--- config.mk ---
export PLATFORM = ihp-sg13g2
export DESIGN_NAME = shield_ctl
export DESIGN_NICKNAME = d
export VERILOG_FILES = /design/src/rtl/shield_ctl.sv
export SDC_FILE = /design/constraint.sdc
export NUM_CORES = 1
export LEC_CHECK = 0
export BUFFER_PORTS_ARGS = -buffer_cell sg13g2_buf_4
export CORE_AREA = 18 18 92 95
export DETAILED_ROUTE_END_ITERATION = 12
export DIE_AREA = 0 0 110 113
export PLACE_DENSITY = 0.83
export SYNTH_ARGS = -nofsm -noshare
export SYNTH_HDL_FRONTEND = slang
export SYNTH_SLANG_ARGS = --single-unit
--- constraint.sdc ---
create_clock -name clk -period 1.4 [get_ports clk]
set_clock_uncertainty 0.15 [all_clocks]
set_input_delay 0.07 -clock clk [delete_from_list [all_inputs] [get_ports clk]]
set_output_delay 0.07 -clock clk [all_outputs]
set_load 0.01 [all_outputs]
--- src/rtl/shield_ctl.sv ---
// Power-up shield controller: pickup -> timed shield -> cooldown cycle, counted in video frames.
// Latency: every output is registered and changes on the same edge as the state change behind it.
// Backpressure: none; frame_tick/pickup_touch/barrel_hit are sampled every cycle.
//
// Ports:
//   clk, rst        clock and asynchronous active-high reset
//   game_en         game running; low forces ST_IDLE and clears everything
//   frame_tick      one-cycle pulse per video frame
//   pickup_touch    Donkey overlaps the pickup sprite (level)
//   barrel_hit      per-barrel hit vector (used only when SHIELD_BREAK_EN is defined)
//   is_shielded     shield active, to the game FSM
//   shield_visible  overlay draw enable (blinks during the final BLINK_FRAMES)
//   pickup_visible  pickup sprite draw enable
//   shield_granted  one-cycle pulse when a shield starts
//   frames_left     remaining frames in ACTIVE/COOLDOWN, else 0
//
// Build option: define SHIELD_BREAK_EN so that any barrel hit during an active
// shield ends it early and starts the cooldown.
module shield_ctl #(
  parameter int SHIELD_FRAMES   = 300,
  parameter int COOLDOWN_FRAMES = 180,
  parameter int BLINK_FRAMES    = 60,
  parameter int BLINK_PERIOD    = 8,
  localparam int CW = $clog2(((SHIELD_FRAMES > COOLDOWN_FRAMES) ?
                              SHIELD_FRAMES : COOLDOWN_FRAMES) + 1)
) (
  input  logic          clk,
  input  logic          rst,
  input  logic          game_en,
  input  logic          frame_tick,
  input  logic          pickup_touch,
  input  logic [9:0]    barrel_hit,
  output logic          is_shielded,
  output logic          shield_visible,
  output logic          pickup_visible,
  output logic          shield_granted,
  output logic [CW-1:0] frames_left
);

  localparam int BW = $clog2(BLINK_PERIOD);

  localparam logic [CW-1:0] SHIELD_C = CW'(SHIELD_FRAMES);
  localparam logic [CW-1:0] COOL_C   = CW'(COOLDOWN_FRAMES);
  localparam logic [CW-1:0] BLINK_C  = CW'(BLINK_FRAMES);
  localparam logic [CW-1:0] ONE_C    = CW'(1);
  localparam logic [BW-1:0] BLAST_C  = BW'(BLINK_PERIOD - 1);
  localparam logic [BW-1:0] BHALF_C  = BW'(BLINK_PERIOD / 2);

  typedef enum logic [1:0] {
    ST_IDLE     = 2'd0,
    ST_READY    = 2'd1,
    ST_ACTIVE   = 2'd2,
    ST_COOLDOWN = 2'd3
  } state_t;

  state_t        state, state_n;
  logic [CW-1:0] cnt, cnt_n;
  logic [BW-1:0] blink_cnt, blink_n;
  logic          break_hit;

  logic          shielded_n;
  logic          shield_vis_n;
  logic          pickup_vis_n;
  logic          granted_n;
  logic [CW-1:0] frames_left_n;

`ifdef SHIELD_BREAK_EN
  assign break_hit = |barrel_hit;
`else
  // Hits are absorbed silently; the shield always runs its full duration.
  logic unused_barrel_hit;
  assign unused_barrel_hit = |barrel_hit;
  assign break_hit = 1'b0;
`endif

  // Next-state / counter logic. game_en low overrides every other event.
  always_comb begin
    state_n = state;
    cnt_n   = cnt;
    blink_n = blink_cnt;
    if (!game_en) begin
      state_n = ST_IDLE;
      cnt_n   = '0;
      blink_n = '0;
    end else begin
      case (state)
        ST_IDLE: begin
          state_n = ST_COOLDOWN;
          cnt_n   = COOL_C;
        end
        ST_READY: begin
          // A tick in the same cycle as the touch is dropped: full duration.
          if (pickup_touch) begin
            state_n = ST_ACTIVE;
            cnt_n   = SHIELD_C;
            blink_n = '0;
          end
        end
        ST_ACTIVE: begin
          if (break_hit || (frame_tick && cnt == ONE_C)) begin
            state_n = ST_COOLDOWN;
            cnt_n   = COOL_C;
            blink_n = '0;
          end else if (frame_tick) begin
            cnt_n   = cnt - ONE_C;
            blink_n = (blink_cnt == BLAST_C) ? '0 : blink_cnt + BW'(1);
          end
        end
        ST_COOLDOWN: begin
          if (frame_tick) begin
            if (cnt == ONE_C) begin
              state_n = ST_READY;
              cnt_n   = '0;
            end else begin
              cnt_n = cnt - ONE_C;
            end
          end
        end
        default: begin
          state_n = ST_IDLE;
          cnt_n   = '0;
          blink_n = '0;
        end
      endcase
    end
  end

  // Outputs are derived from the next state so they register on the same edge.
  always_comb begin
    shielded_n    = (state_n == ST_ACTIVE);
    pickup_vis_n  = (state_n == ST_READY);
    granted_n     = game_en && (state == ST_READY) && pickup_touch;
    shield_vis_n  = shielded_n && ((cnt_n > BLINK_C) || (blink_n < BHALF_C));
    frames_left_n = '0;
    if (state_n == ST_ACTIVE || state_n == ST_COOLDOWN) begin
      frames_left_n = cnt_n;
    end
  end

  always_ff @(posedge clk or posedge rst) begin
    if (rst) begin
      state          <= ST_IDLE;
      cnt            <= '0;
      blink_cnt      <= '0;
      is_shielded    <= 1'b0;
      shield_visible <= 1'b0;
      pickup_visible <= 1'b0;
      shield_granted <= 1'b0;
      frames_left    <= '0;
    end else begin
      state          <= state_n;
      cnt            <= cnt_n;
      blink_cnt      <= blink_n;
      is_shielded    <= shielded_n;
      shield_visible <= shield_vis_n;
      pickup_visible <= pickup_vis_n;
      shield_granted <= granted_n;
      frames_left    <= frames_left_n;
    end
  end

endmodule

--- ihp-sg13g2_excerpts/config.mk ---
# Excerpt of ihp-sg13g2/config.mk
# A value set with ?= is a default, which the design's own settings replace.
export DONT_USE_CELLS += \
sg13g2_lgcp_1 \
sg13g2_sighold \
sg13g2_slgcp_1 \
sg13g2_dfrbp_2
export IO_PLACER_V ?= Metal2
export IO_PLACER_H ?= Metal3
export CORE_MARGIN ?= 17.5
export PLACE_DENSITY ?= 0.65
export MIN_ROUTING_LAYER    ?= Metal2
export MAX_ROUTING_LAYER    ?= Metal5
--- ihp-sg13g2_excerpts/tech.lef ---
# Excerpt of ihp-sg13g2/lef/sg13g2_tech.lef
LAYER Metal2
  TYPE ROUTING ;
  DIRECTION VERTICAL ;
  PITCH 0.48 ;
  WIDTH 0.20 ;
END Metal2
LAYER Metal3
  TYPE ROUTING ;
  DIRECTION HORIZONTAL ;
  PITCH 0.42 ;
  WIDTH 0.20 ;
END Metal3
LAYER Metal4
  TYPE ROUTING ;
  DIRECTION VERTICAL ;
  PITCH 0.48 ;
  WIDTH 0.20 ;
END Metal4
LAYER Metal5
  TYPE ROUTING ;
  DIRECTION HORIZONTAL ;
  PITCH 0.42 ;
  WIDTH 0.20 ;
END Metal5
# Excerpt of ihp-sg13g2/lef/sg13g2_stdcell.lef
SITE CoreSite
  CLASS CORE ;
  SIZE 0.48 BY 3.78 ;
END CoreSite
--- ihp-sg13g2_excerpts/setRC.tcl ---
# Excerpt of ihp-sg13g2/setRC.tcl
# Resistance in kohm and capacitance in pF, per um of wire. Final timing uses extracted values instead.
set_layer_rc -layer Metal2 -resistance 2.53519E-03 -capacitance 1.69121E-04
set_layer_rc -layer Metal3 -resistance 1.54329E-03 -capacitance 1.82832E-04
set_layer_rc -layer Metal4 -resistance 6.31424E-04 -capacitance 1.66454E-04
set_layer_rc -layer Metal5 -resistance 6.84051E-04 -capacitance 8.57431E-05
set_wire_rc -signal -resistance 2.07259E-03 -capacitance 1.73072E-04
set_wire_rc -clock -resistance 2.48603E-03 -capacitance 1.44812E-04
--- ihp-sg13g2_excerpts/cells.lib ---
/* An excerpt, not the whole library; the values are those that the flow read. It holds, for a
   selection of cell families, the type with the most total area after synthesis of run 1. Some
   cells of the worst setup path after layout of run 1 are included. Delay tables are given for some
   arcs of that path. The other tables are samples, cut to their first index points. Other cells,
   attributes and tables are omitted. */
/* ihp-sg13g2/lib/sg13g2_stdcell_typ_1p20V_25C.lib */
library (sg13g2_stdcell_typ_1p20V_25C) {
  delay_model : table_lookup;
  capacitive_load_unit (1,pf);
  leakage_power_unit : "1pW";
  time_unit : "1ns";
  voltage_unit : "1V";
  nom_temperature : 25;
  nom_voltage : 1.2;
  operating_conditions (sg13g2_stdcell_typ_1p20V_25C) {
    process : 1;
    temperature : 25;
    voltage : 1.2;
  }
  power_lut_template (POWER_7x7ds1) {
    variable_1 : input_transition_time;
    variable_2 : total_output_net_capacitance;
  }
  lu_table_template (TIMING_DELAY_7x7ds1) {
    variable_1 : input_net_transition;
    variable_2 : total_output_net_capacitance;
  }
  power_lut_template (passive_POWER_7x1ds1) {
    variable_1 : input_transition_time;
  }
  cell (sg13g2_a21oi_1) {
    area : 9.072;
    cell_leakage_power : 114.477;
    pin (Y) {
      direction : "output";
      function : "!((A1*A2)+B1)";
    }
    pin (A1) {
      direction : "input";
      capacitance : 0.00301392;
      rise_capacitance : 0.00298592;
      fall_capacitance : 0.00304192;
    }
    pin (A2) {
      direction : "input";
      capacitance : 0.00304949;
      rise_capacitance : 0.00309582;
      fall_capacitance : 0.00300316;
    }
    pin (B1) {
      direction : "input";
      capacitance : 0.00287829;
      rise_capacitance : 0.0029488;
      fall_capacitance : 0.00280779;
    }
  }
  cell (sg13g2_and2_1) {
    area : 9.072;
    cell_leakage_power : 137.61;
    pin (X) {
      direction : "output";
      function : "(A*B)";
    }
    pin (A) {
      direction : "input";
      capacitance : 0.00254256;
      rise_capacitance : 0.00254437;
      fall_capacitance : 0.00254074;
    }
    pin (B) {
      direction : "input";
      capacitance : 0.00253612;
      rise_capacitance : 0.0025895;
      fall_capacitance : 0.00248274;
    }
  }
  cell (sg13g2_buf_2) {
    area : 9.072;
    pin (X) {
      direction : "output";
      function : "A";
      timing () {
        related_pin : "A";
        timing_sense : positive_unate;
        timing_type : combinational;
        cell_rise (TIMING_DELAY_7x7ds1) {
          index_1 ("0.0186, 0.0966, 0.174, 0.3294, 0.6408, 1.263, 2.5074");
          index_2 ("0.001, 0.0468, 0.078, 0.1296, 0.216, 0.36, 0.6");
          values ( \
            "0.0560683, 0.126202, 0.169967, 0.241918, 0.362315, 0.562233, 0.895548", \
            "0.0935084, 0.164723, 0.20844, 0.280341, 0.400506, 0.601202, 0.934418", \
            "0.117733, 0.190429, 0.234213, 0.306203, 0.42641, 0.626761, 0.960431", \
            "0.152792, 0.229717, 0.272788, 0.344359, 0.46425, 0.664215, 0.997503", \
            "0.200937, 0.287749, 0.330368, 0.401223, 0.520785, 0.719891, 1.05289", \
            "0.26609, 0.368462, 0.411913, 0.48229, 0.601108, 0.800279, 1.13212", \
            "0.354724, 0.48041, 0.528316, 0.600564, 0.719995, 0.917843, 1.24889" \
          );
        }
      }
    }
    pin (A) {
      direction : "input";
      capacitance : 0.00261926;
      rise_capacitance : 0.002663;
      fall_capacitance : 0.00257552;
    }
  }
  cell (sg13g2_dfrbpq_1) {
    area : 48.9888;
    cell_leakage_power : 510.516;
    pin (Q) {
      direction : "output";
      function : "IQ";
    }
    pin (CLK) {
      direction : "input";
      capacitance : 0.00276968;
      rise_capacitance : 0.00296935;
      fall_capacitance : 0.00253673;
      internal_power () {
        rise_power (passive_POWER_7x1ds1) {
          index_1 ("0.0186, 0.0966, 0.174");
          values ( \
            "0.0110468, 0.0106605, 0.0106869" \
          );
        }
      }
    }
    pin (D) {
      direction : "input";
      capacitance : 0.00141962;
      rise_capacitance : 0.00140953;
      fall_capacitance : 0.00142972;
    }
    pin (RESET_B) {
      direction : "input";
      capacitance : 0.00508666;
      rise_capacitance : 0.00509659;
      fall_capacitance : 0.00507838;
    }
    ff (IQ,IQN) {
      clear : "RESET_B'";
      clocked_on : "CLK";
      next_state : "D";
    }
  }
  cell (sg13g2_nor2_1) {
    area : 7.2576;
    cell_leakage_power : 82.9235;
    pin (Y) {
      direction : "output";
      function : "!(A+B)";
      internal_power () {
        related_pin : "B";
        rise_power (POWER_7x7ds1) {
          index_1 ("0.0186, 0.0966, 0.174");
          index_2 ("0.001, 0.0234");
          values ( \
            "0.00214703, 0.00254861", \
            "0.00206685, 0.00230515", \
            "0.00221496, 0.00228389" \
          );
        }
      }
    }
    pin (A) {
      direction : "input";
      capacitance : 0.00304068;
      rise_capacitance : 0.00301218;
      fall_capacitance : 0.00306918;
    }
    pin (B) {
      direction : "input";
      capacitance : 0.00291906;
      rise_capacitance : 0.00299277;
      fall_capacitance : 0.00284534;
    }
  }
  cell (sg13g2_nor2b_1) {
    area : 9.072;
    pin (Y) {
      direction : "output";
      function : "!(A+!B_N)";
      timing () {
        related_pin : "B_N";
        timing_sense : positive_unate;
        timing_type : combinational;
        cell_rise (TIMING_DELAY_7x7ds1) {
          index_1 ("0.0186, 0.0966, 0.174, 0.3294, 0.6408, 1.263, 2.5074");
          index_2 ("0.001, 0.0234, 0.039, 0.0648, 0.108, 0.18, 0.3");
          values ( \
            "0.0718906, 0.203199, 0.292994, 0.441362, 0.689935, 1.10338, 1.79305", \
            "0.105429, 0.236985, 0.327056, 0.475574, 0.724119, 1.13847, 1.82787", \
            "0.126989, 0.258726, 0.348764, 0.49739, 0.746092, 1.15988, 1.85035", \
            "0.15766, 0.290193, 0.380441, 0.529099, 0.777586, 1.19165, 1.88131", \
            "0.199678, 0.335331, 0.425212, 0.574097, 0.822785, 1.23694, 1.92687", \
            "0.257633, 0.399417, 0.489182, 0.638048, 0.887326, 1.3009, 1.99071", \
            "0.33249, 0.488753, 0.578974, 0.728364, 0.977157, 1.39116, 2.08124" \
          );
        }
      }
    }
    pin (A) {
      direction : "input";
      capacitance : 0.00292348;
      rise_capacitance : 0.00299738;
      fall_capacitance : 0.00284958;
    }
    pin (B_N) {
      direction : "input";
      capacitance : 0.00226593;
      rise_capacitance : 0.00229613;
      fall_capacitance : 0.00223574;
    }
  }
  cell (sg13g2_o21ai_1) {
    area : 9.072;
    cell_leakage_power : 126.64;
    pin (Y) {
      direction : "output";
      function : "!((A1+A2)*B1)";
    }
    pin (A1) {
      direction : "input";
      capacitance : 0.00337155;
      rise_capacitance : 0.00346418;
      fall_capacitance : 0.00327892;
    }
    pin (A2) {
      direction : "input";
      capacitance : 0.0033406;
      rise_capacitance : 0.00352754;
      fall_capacitance : 0.00315366;
    }
    pin (B1) {
      direction : "input";
      capacitance : 0.00320963;
      rise_capacitance : 0.00329962;
      fall_capacitance : 0.00311964;
    }
  }
}
# Yosys cells after proc, flatten, opt, wreduce, memory -nomap -nowiden
# Cells that the tools add are included.
dict set report totals {
  reg_bits 27
  out_inout_bits 13
  wordCells 47
}
dict set report op_classes {
  add_sub_neg 2
  order_cmp 2
  n_eq_ne 8
  mux 20
  n_reduce_logical 7
}
# cell count
set op_table {}
lappend op_table {{$mux W9} 7}
lappend op_table {{$pmux W9 S4} 1}
lappend op_table {{$mux W3} 5}
lappend op_table {{$mux W2} 5}
lappend op_table {{$eq A9 B1 Y1 const B} 1}
lappend op_table {{$gt A9 B6 Y1 const B} 1}
lappend op_table {{$sub A9 B1 Y9 const B} 1}
lappend op_table {{$eq A2 B2 Y1 const B} 4}
lappend op_table {{$pmux W2 S4} 1}
lappend op_table {{$pmux W3 S2} 1}
lappend op_table {{$eq A2 B1 Y1 const B} 2}
lappend op_table {{$logic_and A1 B1 Y1} 4}
lappend op_table {{$add A3 B1 Y3 const B} 1}
lappend op_table {{$eq A3 B3 Y1 const B} 1}
lappend op_table {{$lt A3 B3 Y1 const B} 1}
lappend op_table {{$logic_not A2 Y1} 1}
lappend op_table {{$logic_or A1 B1 Y1} 2}

# Longest topological paths before layout
# Gate-level depths: netlist of run 1.
dict set report depth {
  word_depth 9
  ltp_mapped 7
  ltp_nobuf 6
}

# Worst setup path after synthesis of run 1
# No wires, ideal clock.
dict set report synth_timing {
  path_type {reg2reg}
  startpoint {register cnt[0]}
  endpoint {register frames_left[6]}
  arrival_time_ps 1008
  required_time_ps 1129
  path_slack_ps 121
  path_stages_with_launch 8
  period_less_slack_ps 1279
  path_cell_list {dfrbpq_1 -> nor2b_1 -> and4_1 -> and3_2 -> a21oi_1 -> o21ai_1 -> buf_2 -> nor2_1}
}
dict set report synth_via {
  elab_chain_len 8
  word_cells_on_any_way 18
}
# item line
set synth_rtl {}
lappend synth_rtl {{start, declared} 57} ;# logic [CW-1:0] cnt, cnt_n;
lappend synth_rtl {{start signal, assigned} 152} ;# cnt <= cnt_n;
lappend synth_rtl {{parallel branches: the longest is 7 deep, another holds $sub A9 B1 Y9} -}
lappend synth_rtl {{$mux W9 (*)} 135} ;# if (state_n == ST_ACTIVE || state_n == ST_COOLDOWN) begin
lappend synth_rtl {{named net frames_left_n[6]} 65} ;# logic [CW-1:0] frames_left_n;
lappend synth_rtl {{end signal, assigned} 158} ;# frames_left <= frames_left_n;
lappend synth_rtl {{end, declared} 37} ;# output logic [CW-1:0] frames_left
# Mark *: on every way through the listed nets, which the timed path passes.

# Worst setup path in the final report of run 1
dict set report layout_timing {
  startpoint {register cnt[0]}
  endpoint {register pickup_visible}
}
dict set report layout_via {
  elab_chain_len 6
  word_cells_on_any_way 8
}
# item line
set layout_rtl {}
lappend layout_rtl {{$eq A9 B1 Y1 (*)} {100, 111}}
lappend layout_rtl {{$mux W2 or $logic_and A1 B1 Y1 (tied branches)} {111, 100}}
lappend layout_rtl {{$mux W2, on equally long branches} {110, 100}}
lappend layout_rtl {{$pmux W2 S4 (*)} 86} ;# case (state)
lappend layout_rtl {{$mux W2 (*)} 81} ;# if (!game_en) begin
lappend layout_rtl {{$eq A2 B1 Y1 (*)} 131} ;# pickup_vis_n = (state_n == ST_READY);
lappend layout_rtl {{named net pickup_vis_n} 63} ;# logic pickup_vis_n;
lappend layout_rtl {{end signal, assigned} 156} ;# pickup_visible <= pickup_vis_n;
lappend layout_rtl {{end, declared} 35} ;# output logic pickup_visible,
# Mark *: on every way through the listed nets, which the timed path passes. The rest lies on a longest branch.

# Use of the excerpt's cells after synthesis of run 1
# lib_cell count area_um2
set synth_cells_by_type {}
lappend synth_cells_by_type {dfrbpq_1 27 1322.7}
lappend synth_cells_by_type {nor2_1 21 152.4}
lappend synth_cells_by_type {o21ai_1 16 145.2}
lappend synth_cells_by_type {nor2b_1 11 99.8}
lappend synth_cells_by_type {a21oi_1 10 90.7}
lappend synth_cells_by_type {and2_1 9 81.6}
lappend synth_cells_by_type {buf_2 2 18.1}
lappend synth_cells_by_type {{types not in the excerpt (23)} 73 702.0}
lappend synth_cells_by_type {total 169 2612.6}

# Cell delays on the worst setup path of the routed design of run 1
# Extracted parasitics: loads include the wires, and delays are computed at the effective capacitance, not at the whole load.
dict set report layout_launch {
  path_type {reg2reg}
  launch_clock_arrival_ns 0.1980
}
# lib_cell pins edge_in_out wire_delay_in_ns input_transition_ns load_pF arc_delay_ns
set layout_path_arcs {}
lappend layout_path_arcs {dfrbpq_2 CLK->Q rise->rise 0.0000 0.0489 0.0181 0.2087}
lappend layout_path_arcs {nor2b_1 B_N->Y rise->rise 0.0002 0.0493 0.0033 0.0986}
lappend layout_path_arcs {and4_1 C->X rise->rise 0.0000 0.0531 0.0075 0.1722}
lappend layout_path_arcs {and3_2 C->X rise->rise 0.0001 0.0547 0.0104 0.1572}
lappend layout_path_arcs {a21oi_1 A2->Y rise->fall 0.0000 0.0477 0.0046 0.0703}
lappend layout_path_arcs {o21ai_1 A1->Y fall->rise 0.0000 0.0664 0.0069 0.1262}
lappend layout_path_arcs {buf_2 A->X rise->rise 0.0000 0.1034 0.0247 0.1324}
lappend layout_path_arcs {and2_1 A->X rise->rise 0.0001 0.0618 0.0026 0.0890}
dict set report layout_capture {
  arrival_time_ns 1.2533
  required_time_ns 1.3342
  path_slack_ns 0.0810
}

==> impl_results.md, run 1 <==
- Switching power: roughly 320 uW
- Clock tree from TritonCTS: done
- RSZ-0062 raised after global routing: true
- Num CTS Buffers: 5
- Cell type with the largest total area after synthesis: sg13g2_dfrbpq_1
- Depth of the worst hold-timing path: 5
- Max Cap Violations: 0
- Internal power contribution: about 1.4 mW
- First-pass GRT wire length: approximately 7.9 mm
- Average via count per standard cell: 6.12
- HPWL reported at the end of detailed placement: ~3.7 mm
- Syn Std Cell Area: 2610 sq um
- Clock transition at the registers of the reported paths: approximately 0.050 ns
- Origin of the critical flop-to-flop path: cnt[0]$_DFF_PP0_
- Maximum frequency from static timing analysis: ~760 MHz
- Length in cells of the worst reg-to-reg path: 7
- CP startpoint kind: register
- Maximum fanout count along the critical path: 5
- Area enclosed by the die boundary: between 10000 and 15000 sq um
- Fin crit share: 0.942
- Overall Global Routing Usage: 0.0581
- DIE WIDTH: roughly 110 um
- Routability congestion estimate from global placement: between 0.4 and 0.5
- Clock tree root driver cell: sg13g2_buf_4
- Post-layout min period: around 1.3 ns
- Routed wire per std cell: approximately 22 um
- Hold Crit Endpoint: blink_cnt[1]$_DFFE_PP0P_
- DRC Markers: 0
- Setup violation total in the final timing report: 0
- Final Hold Viols: 0
- Critical path data required time: 1.33 ns
- Worst-case vdd ir drop: 4.15 mV
- Setup slack of the worst register-to-register path: 0.08 ns
- Grt total ovfl: 0
- Cell area after layout: 3150 sq um
- Syn_area_per_cell: 15.5 sq um
- DP Area: between 3000 and 4000 sq um
- Share of cells above drive strength 1: 0.175
- Power density over the cells: approximately 530 nW/um^2
- Status: completed
- Portion of total power attributed to the clock network: 0.176
- Worst setup EP type: register
- Area of the core: between 5000 and 6000 sq um
- H-tree depth: 2
- Share of the synthesized area in the top cell type: 0.506
- Static leakage: 168 nW
- Final nets: roughly 230
- Drt first pass iters: 4
- Sink count of the clock tree: 27
- Final Max Tran Viols: 0
- Filler instances: between 300 and 400
- End of the worst register-to-register path: pickup_visible$_DFF_PP0_
- Flops & latches, synth: 27
- Count of distinct cell types in the synthesized netlist: 30
- Relative contribution of combinational cells to total power: 0.150
- Net count after synthesis: around 180
- Number of I/O port buffers: 17
- I/O pin count: 28
- Initial cell density of the core: 0.471
- Worst Tran Pin Value: around 0.22 ns
- Number of diodes added for antenna fixing: 0
- Cell count after synthesis: roughly 170
- Final WL: 4.76 mm
- Layout Area Growth over Synthesis: 20.6%
- Data arrival time of the critical path: approximately 1.3 ns
- Number of warnings issued by yosys: 1
- Ranking of synthesized cells by area: sg13g2_dfrbpq_1 (51%), sg13g2_nor2_1 (5.8%), sg13g2_o21ai_1 (5.6%)
- Total power: approximately 1.7 mW
- Setup Crit Path Kind: reg -> reg
- Maximum number of pins on one net before global-route repair: 9
- Via count of the first global-routing pass: between 1000 and 1500
- Number of max-fanout violations in the final report: 0
- Number of antenna violations at the first check in global routing: 0
- Height of the die: about 110 um
- Total vias in the final route: roughly 1300
- Later-pin clock latency in the skew report: 0.20 ns
- Hold Path Class: in -> reg
- Fraction of power spent switching nets: 0.190
- Portion of total power attributed to sequential cells: 0.674
- Slew HR: 0.911
- Max Root-Sink Buffers: 2
- Tap Count: 0
- Number of placement rows: 20
- Non-filler instance count after layout: roughly 220
- DRT antenna net count: 0
- Violation count after the first detailed-route iteration: between 100 and 150
- Pre-CTS WS: 0.0443 ns
- Sequential element share of the synthesized area: 0.506
- End-of-flow core utilization: 0.568
- Count of placed standard cells including taps: between 200 and 250
- Hold path startpoint: frame_tick
- Final Worst Setup Slack: 0.0810 ns
## timing repair
item                       CTS  global route
setup buffers                0             2
hold endpoints to repair    10             0
gates resized for setup      0             8
setup endpoints to repair    0            13
hold buffers                 1             0
## layout make-up
cell class	count	area [sq um]	share of cell area
multi-input cells	126	1210	0.383
flip-flops and latches	27	1320	0.420
clock buffers	5	72.6	0.0230
repair buffers	46	474	0.150
inverters	12	67.1	0.0213
clock inverters	1	5.44	0.00173
## cell usage in the layout, fill, tap and decap left out, types with 2 or more instances in the layout
cell / Yosys / layout
sg13g2_a21oi_2: 1 / 2
sg13g2_nor2_2: 2 / 2
sg13g2_nand4_1: 5 / 5
sg13g2_nand3_1: 6 / 6
sg13g2_inv_1: 12 / 12
sg13g2_and4_1: 2 / 2
sg13g2_buf_2: 2 / 4
sg13g2_nand2_1: 11 / 11
sg13g2_nor2b_2: 1 / 2
sg13g2_and3_1: 2 / 2
sg13g2_buf_4: 0 / 22
sg13g2_nor3_1: 7 / 6
sg13g2_o21ai_1: 16 / 16
sg13g2_nor2_1: 21 / 21
sg13g2_and2_1: 9 / 9
sg13g2_nor2b_1: 11 / 10
sg13g2_nor3_2: 1 / 2
sg13g2_buf_1: 2 / 24
sg13g2_or2_1: 3 / 3
sg13g2_nand2b_1: 3 / 3
sg13g2_a21oi_1: 10 / 9
sg13g2_xnor2_1: 4 / 4
sg13g2_a22oi_1: 4 / 4
sg13g2_dfrbpq_1: 27 / 26
## layer usage
layer   track usage  routed length, um
Metal2        0.156               2470
Metal3       0.0837               1970
Metal4      0.00405                311
Metal5            0                  5
## through the flow
| step | setup TNS, ns | hold WS, ns |
|---|---|---|
| finish | 0 | 0.0113 |
| global route | -0.0138 | 0.0328 |
| CTS | 0 | 0.0124 |
| detailed placement | 0 | 0.0967 |
| global placement | 0 | 0.0959 |
| floorplan | 0 | 0.0873 |
## Yosys cell counts
library cell     count
sg13g2_or4_1         1
sg13g2_nand2_1      11
sg13g2_or2_1         3
sg13g2_a22oi_1       4
sg13g2_nor4_1        1
sg13g2_nand3_1       6
sg13g2_a221oi_1      1
sg13g2_and3_2        1
sg13g2_and4_2        1
sg13g2_and3_1        2
sg13g2_buf_2         2
sg13g2_buf_1         2
sg13g2_xnor2_1       4
sg13g2_nand2b_1      3
sg13g2_nand4_1       5
sg13g2_a21oi_2       1
sg13g2_nor3_1        7
sg13g2_nor2_2        2
sg13g2_a21oi_1      10
sg13g2_nor2b_1      11
sg13g2_dfrbpq_1     27
sg13g2_nor2b_2       1
sg13g2_inv_1        12
sg13g2_nor2_1       21
sg13g2_o21ai_1      16
sg13g2_and2_1        9
sg13g2_nor3_2        1
sg13g2_and4_1        2
sg13g2_nand3b_1      1
sg13g2_a21o_1        1
## cells by family (layout without fill, tap and decap cells)
family                 after synthesis  in the layout  synth area share
AO/OA/AOI/OAI                       33             33             0.123
buffers and inverters               16             64            0.0375
flip-flops                          27             27             0.506
XOR/XNOR                             4              4            0.0222
AND/OR/NAND/NOR                     89             89             0.311
## state kept, by name (all words and copies together) (netlist names)
register / cells
blink_cnt: 3
cnt: 9
frames_left: 9
is_shielded: 1
pickup_visible: 1
shield_granted: 1
shield_visible: 1
state: 2
## worst max-delay path, stage by stage (launching register included)
cell,delay [ns]
sg13g2_dfrbpq_2,0.21
sg13g2_nor2b_1,0.10
sg13g2_and4_1,0.17
sg13g2_and3_2,0.16
sg13g2_a21oi_1,0.07
sg13g2_o21ai_1,0.13
sg13g2_buf_2,0.13
sg13g2_and2_1,0.09
## worst max-delay path by stage
stage	startpoint	cells past startpoint	to	slack, ns
2_1_floorplan	cnt[0]$_DFF_PP0_	7	frames_left[6]$_DFF_PP0_	0.12
3_3_place_gp	cnt[0]$_DFF_PP0_	7	frames_left[0]$_DFF_PP0_	0.06
3_5_place_dp	cnt[0]$_DFF_PP0_	7	pickup_visible$_DFF_PP0_	0.04
4_1_cts	cnt[0]$_DFF_PP0_	7	pickup_visible$_DFF_PP0_	0.02
5_1_grt	cnt[4]$_DFF_PP0_	7	pickup_visible$_DFF_PP0_	-0.007
6_report	cnt[0]$_DFF_PP0_	7	pickup_visible$_DFF_PP0_	0.08
## power groups by stage
stage	Combinational, mW	Sequential [mW]	Clock [mW]
after global routing	0.282	1.13	0.333
after CTS	0.246	1.13	0.299
after detailed placement	0.243	1.14	0
after global placement	0.238	1.14	0
after floorplan	0.137	1.15	0
final	0.251	1.13	0.295
Power figures use the tool's default switching activity.
==> run 2, diff against run 1 <==
--- a/config.mk
+++ b/config.mk
@@ -10,6 +10,7 @@
 export DETAILED_ROUTE_END_ITERATION = 12
 export DIE_AREA = 0 0 110 113
 export PLACE_DENSITY = 0.83
+export SETUP_SLACK_MARGIN = 0.1
 export SYNTH_ARGS = -nofsm -noshare
 export SYNTH_HDL_FRONTEND = slang
 export SYNTH_SLANG_ARGS = --single-unit
==> impl_results.md, run 2 (synthesis results as in run 1) <==
- RSZ-0062 raised after global routing: true
- Setup violation total in the final timing report: 0 (unchanged)
- Max Root-Sink Buffers: 2 (unchanged)
- DRC Markers: 0 (unchanged)
- Num CTS Buffers: 5 (unchanged)
- Area of the core: 5550 sq um (unchanged)
- Number of max-fanout violations in the final report: 0 (unchanged)
- Drt first pass iters: 4 (unchanged)
- Tap Count: 0 (unchanged)
- Fin crit share: 0.957 (+0.0144)
- Number of diodes added for antenna fixing: 0 (unchanged)
- Routed wire per std cell: 22.3 um (+2.0%)
- Worst Tran Pin Value: 0.220 ns (-0.00228 ns)
- Number of antenna violations at the first check in global routing: 0 (unchanged)
- Static leakage: 163 nW (-2.5%)
- Internal power contribution: 1.37 mW (+0.86%)
- Portion of total power attributed to the clock network: 0.174 (-0.002)
- Length in cells of the worst reg-to-reg path: 7 (unchanged)
- Number of I/O port buffers: 17 (unchanged)
- Slew HR: 0.912 (about the same)
- Hold Crit Endpoint: blink_cnt[1]$_DFFE_PP0P_
- Final WL: 4.98 mm (+4.8%)
- Power density over the cells: 524 nW/um^2 (-1.4%)
- Layout Area Growth over Synthesis: 23.7%
- Switching power: 325 uW (+2.3%)
- Setup_tns: 0 ns (unchanged)
- Height of the die: 113 um (unchanged)
- Final Max Tran Viols: 0 (unchanged)
- End of the worst register-to-register path: pickup_visible$_DFF_PP0_
- DIE WIDTH: 110 um (unchanged)
- Clock tree root driver cell: sg13g2_buf_4
- Via count of the first global-routing pass: 1341 (+1.3%)
- Hold Path Class: in -> reg
- Depth of the worst hold-timing path: 5 (unchanged)
- Area enclosed by the die boundary: 12400 sq um (unchanged)
- Max Cap Violations: 0 (unchanged)
- Final Hold Viols: 0 (unchanged)
- Maximum frequency from static timing analysis: 747 MHz (-1.5%)
- Largest registers: cnt (9), frames_left (9), blink_cnt (3)
- Later-pin clock latency in the skew report: 0.20 ns (about the same)
- Share of cells above drive strength 1: 0.224 (+0.0491)
- Number of placement rows: 20 (unchanged)
- HPWL reported at the end of detailed placement: 3.74 mm (unchanged)
- Portion of total power attributed to sequential cells: 0.668 (-0.006)
- Overall Global Routing Usage: 0.0588 (+0.000761)
- Commonest non-fill, non-tap cell in the layout: sg13g2_buf_1
- Origin of the critical flop-to-flop path: cnt[0]$_DFF_PP0_
- Routability congestion estimate from global placement: 0.471 (unchanged)
- Hold path startpoint: frame_tick
- Average via count per standard cell: 6.28 (+2.7%)
- Post-layout min period: 1.34 ns (+0.0202 ns)
- Clock tree from TritonCTS: done
- First-pass GRT wire length: 8.01 mm (+1.2%)
- CP startpoint kind: register
- H-tree depth: 2 (unchanged)
- DRT antenna net count: 0 (unchanged)
- Sink count of the clock tree: 27 (unchanged)
- Grt total ovfl: 0 (unchanged)
- I/O pin count: 28 (unchanged)
- Status: completed
- Fraction of power spent switching nets: 0.192 (+0.00214)
- Clock transition at the registers of the reported paths: 0.05 ns (about the same)
- Relative contribution of combinational cells to total power: 0.158 (+0.008)
- Maximum number of pins on one net before global-route repair: 9 (unchanged)
- Initial cell density of the core: 0.471 (unchanged)
- Maximum fanout count along the critical path: 5 (unchanged)
- Setup Crit Path Kind: reg -> reg
- Worst setup EP type: register
- Violation count after the first detailed-route iteration: 139 (+18%)
- Most used cells in the layout excluding fill and tap cells: sg13g2_buf_1 (26), sg13g2_dfrbpq_1 (23), sg13g2_buf_4 (23)
- Total power: 1.69 mW (+1.1%)
- Worst-case vdd ir drop: 6.70 mV (+61%)
- Critical path data required time: 1.33 ns (about the same)
- Final nets: 239 (+2.6%)
- Data arrival time of the critical path: 1.27 ns (+0.02 ns)
- Total vias in the final route: 1401 (+5.5%)
- Setup slack of the worst register-to-register path: 0.06 ns (-0.02 ns)
==> run 2: cell types whose count changed in the layout (fill, tap and decap cells not counted), sizes merged <==
| cell | delta |
|---|---|
| buf | +6 |
==> run 2: layer usage <==
layer	global-route usage	up-vias	wire [um]
Metal5	0	-	0
Metal4	0.00365	0	397
Metal3	0.0855	79	2060
Metal2	0.158	614	2520
Metal1	-	708	-
==> run 2: critical path: stages (launching register included) <==
cell and delay, ns:
sg13g2_dfrbpq_2 0.21, sg13g2_nor2b_2 0.11, sg13g2_and4_1 0.17, sg13g2_and3_2 0.16, sg13g2_a21oi_2 0.07, sg13g2_o21ai_1 0.13, sg13g2_buf_2 0.14, sg13g2_and2_1 0.09
==> run 2: how the worst max path moves through the flow <==
stage,startpoint,slack (ns),depth (start not counted),to
2_1_floorplan,cnt[0]$_DFF_PP0_,0.12,7,frames_left[6]$_DFF_PP0_
3_3_place_gp,cnt[0]$_DFF_PP0_,0.06,7,frames_left[0]$_DFF_PP0_
3_5_place_dp,cnt[0]$_DFF_PP0_,0.04,7,pickup_visible$_DFF_PP0_
4_1_cts,cnt[1]$_DFF_PP0_,0.10,6,shield_visible$_DFF_PP0_
5_1_grt,cnt[0]$_DFF_PP0_,-0.002,7,pickup_visible$_DFF_PP0_
6_report,cnt[0]$_DFF_PP0_,0.06,7,pickup_visible$_DFF_PP0_
==> run 2: what timing repair did <==
item	CTS	global route
hold buffers	1	0
gates cloned	0	0
resized for setup	6	15
pin swaps	4	14
setup endpoints to repair	12	17
setup buffers	2	6
endpoints found under the hold margin	10	0
==> run 2: power groups by stage <==
stage          logic, mW  registers (mW)  clock network (mW)
2_1_floorplan      0.137            1.15                   0
3_5_place_dp       0.243            1.14                   0
6_report           0.267            1.13               0.294
4_1_cts            0.250            1.13               0.299
5_1_grt            0.297            1.13               0.333
3_3_place_gp       0.238            1.14                   0
==> run 2: per-stage QoR <==
step	std cells	hold slack (ns)	worst slack, ns	cell area [sq um]	utilization
after floorplan	169	0.0873	0.121	2610	-
after global placement	208	0.0959	0.0578	3020	0.543
after detailed placement	208	0.0967	0.0443	3020	0.543
after CTS	217	0.0128	0.101	3150	0.567
after global routing	223	0.0327	-0.00229	3230	0.582
final	223	0.00878	0.0608	3230	0.582
==> run 2: layout make-up <==
| cell class | instances | area, sq um |
|---|---|---|
| Clock buffer | 5 | 72.6 |
| Timing Repair Buffer | 52 | 530 |
| Fill cell | 303 | 2320 |
| Clock inverter | 1 | 5.44 |
| Inverter | 12 | 67.1 |
| Multi-Input combinational cell | 126 | 1230 |
| Sequential cell | 27 | 1330 |
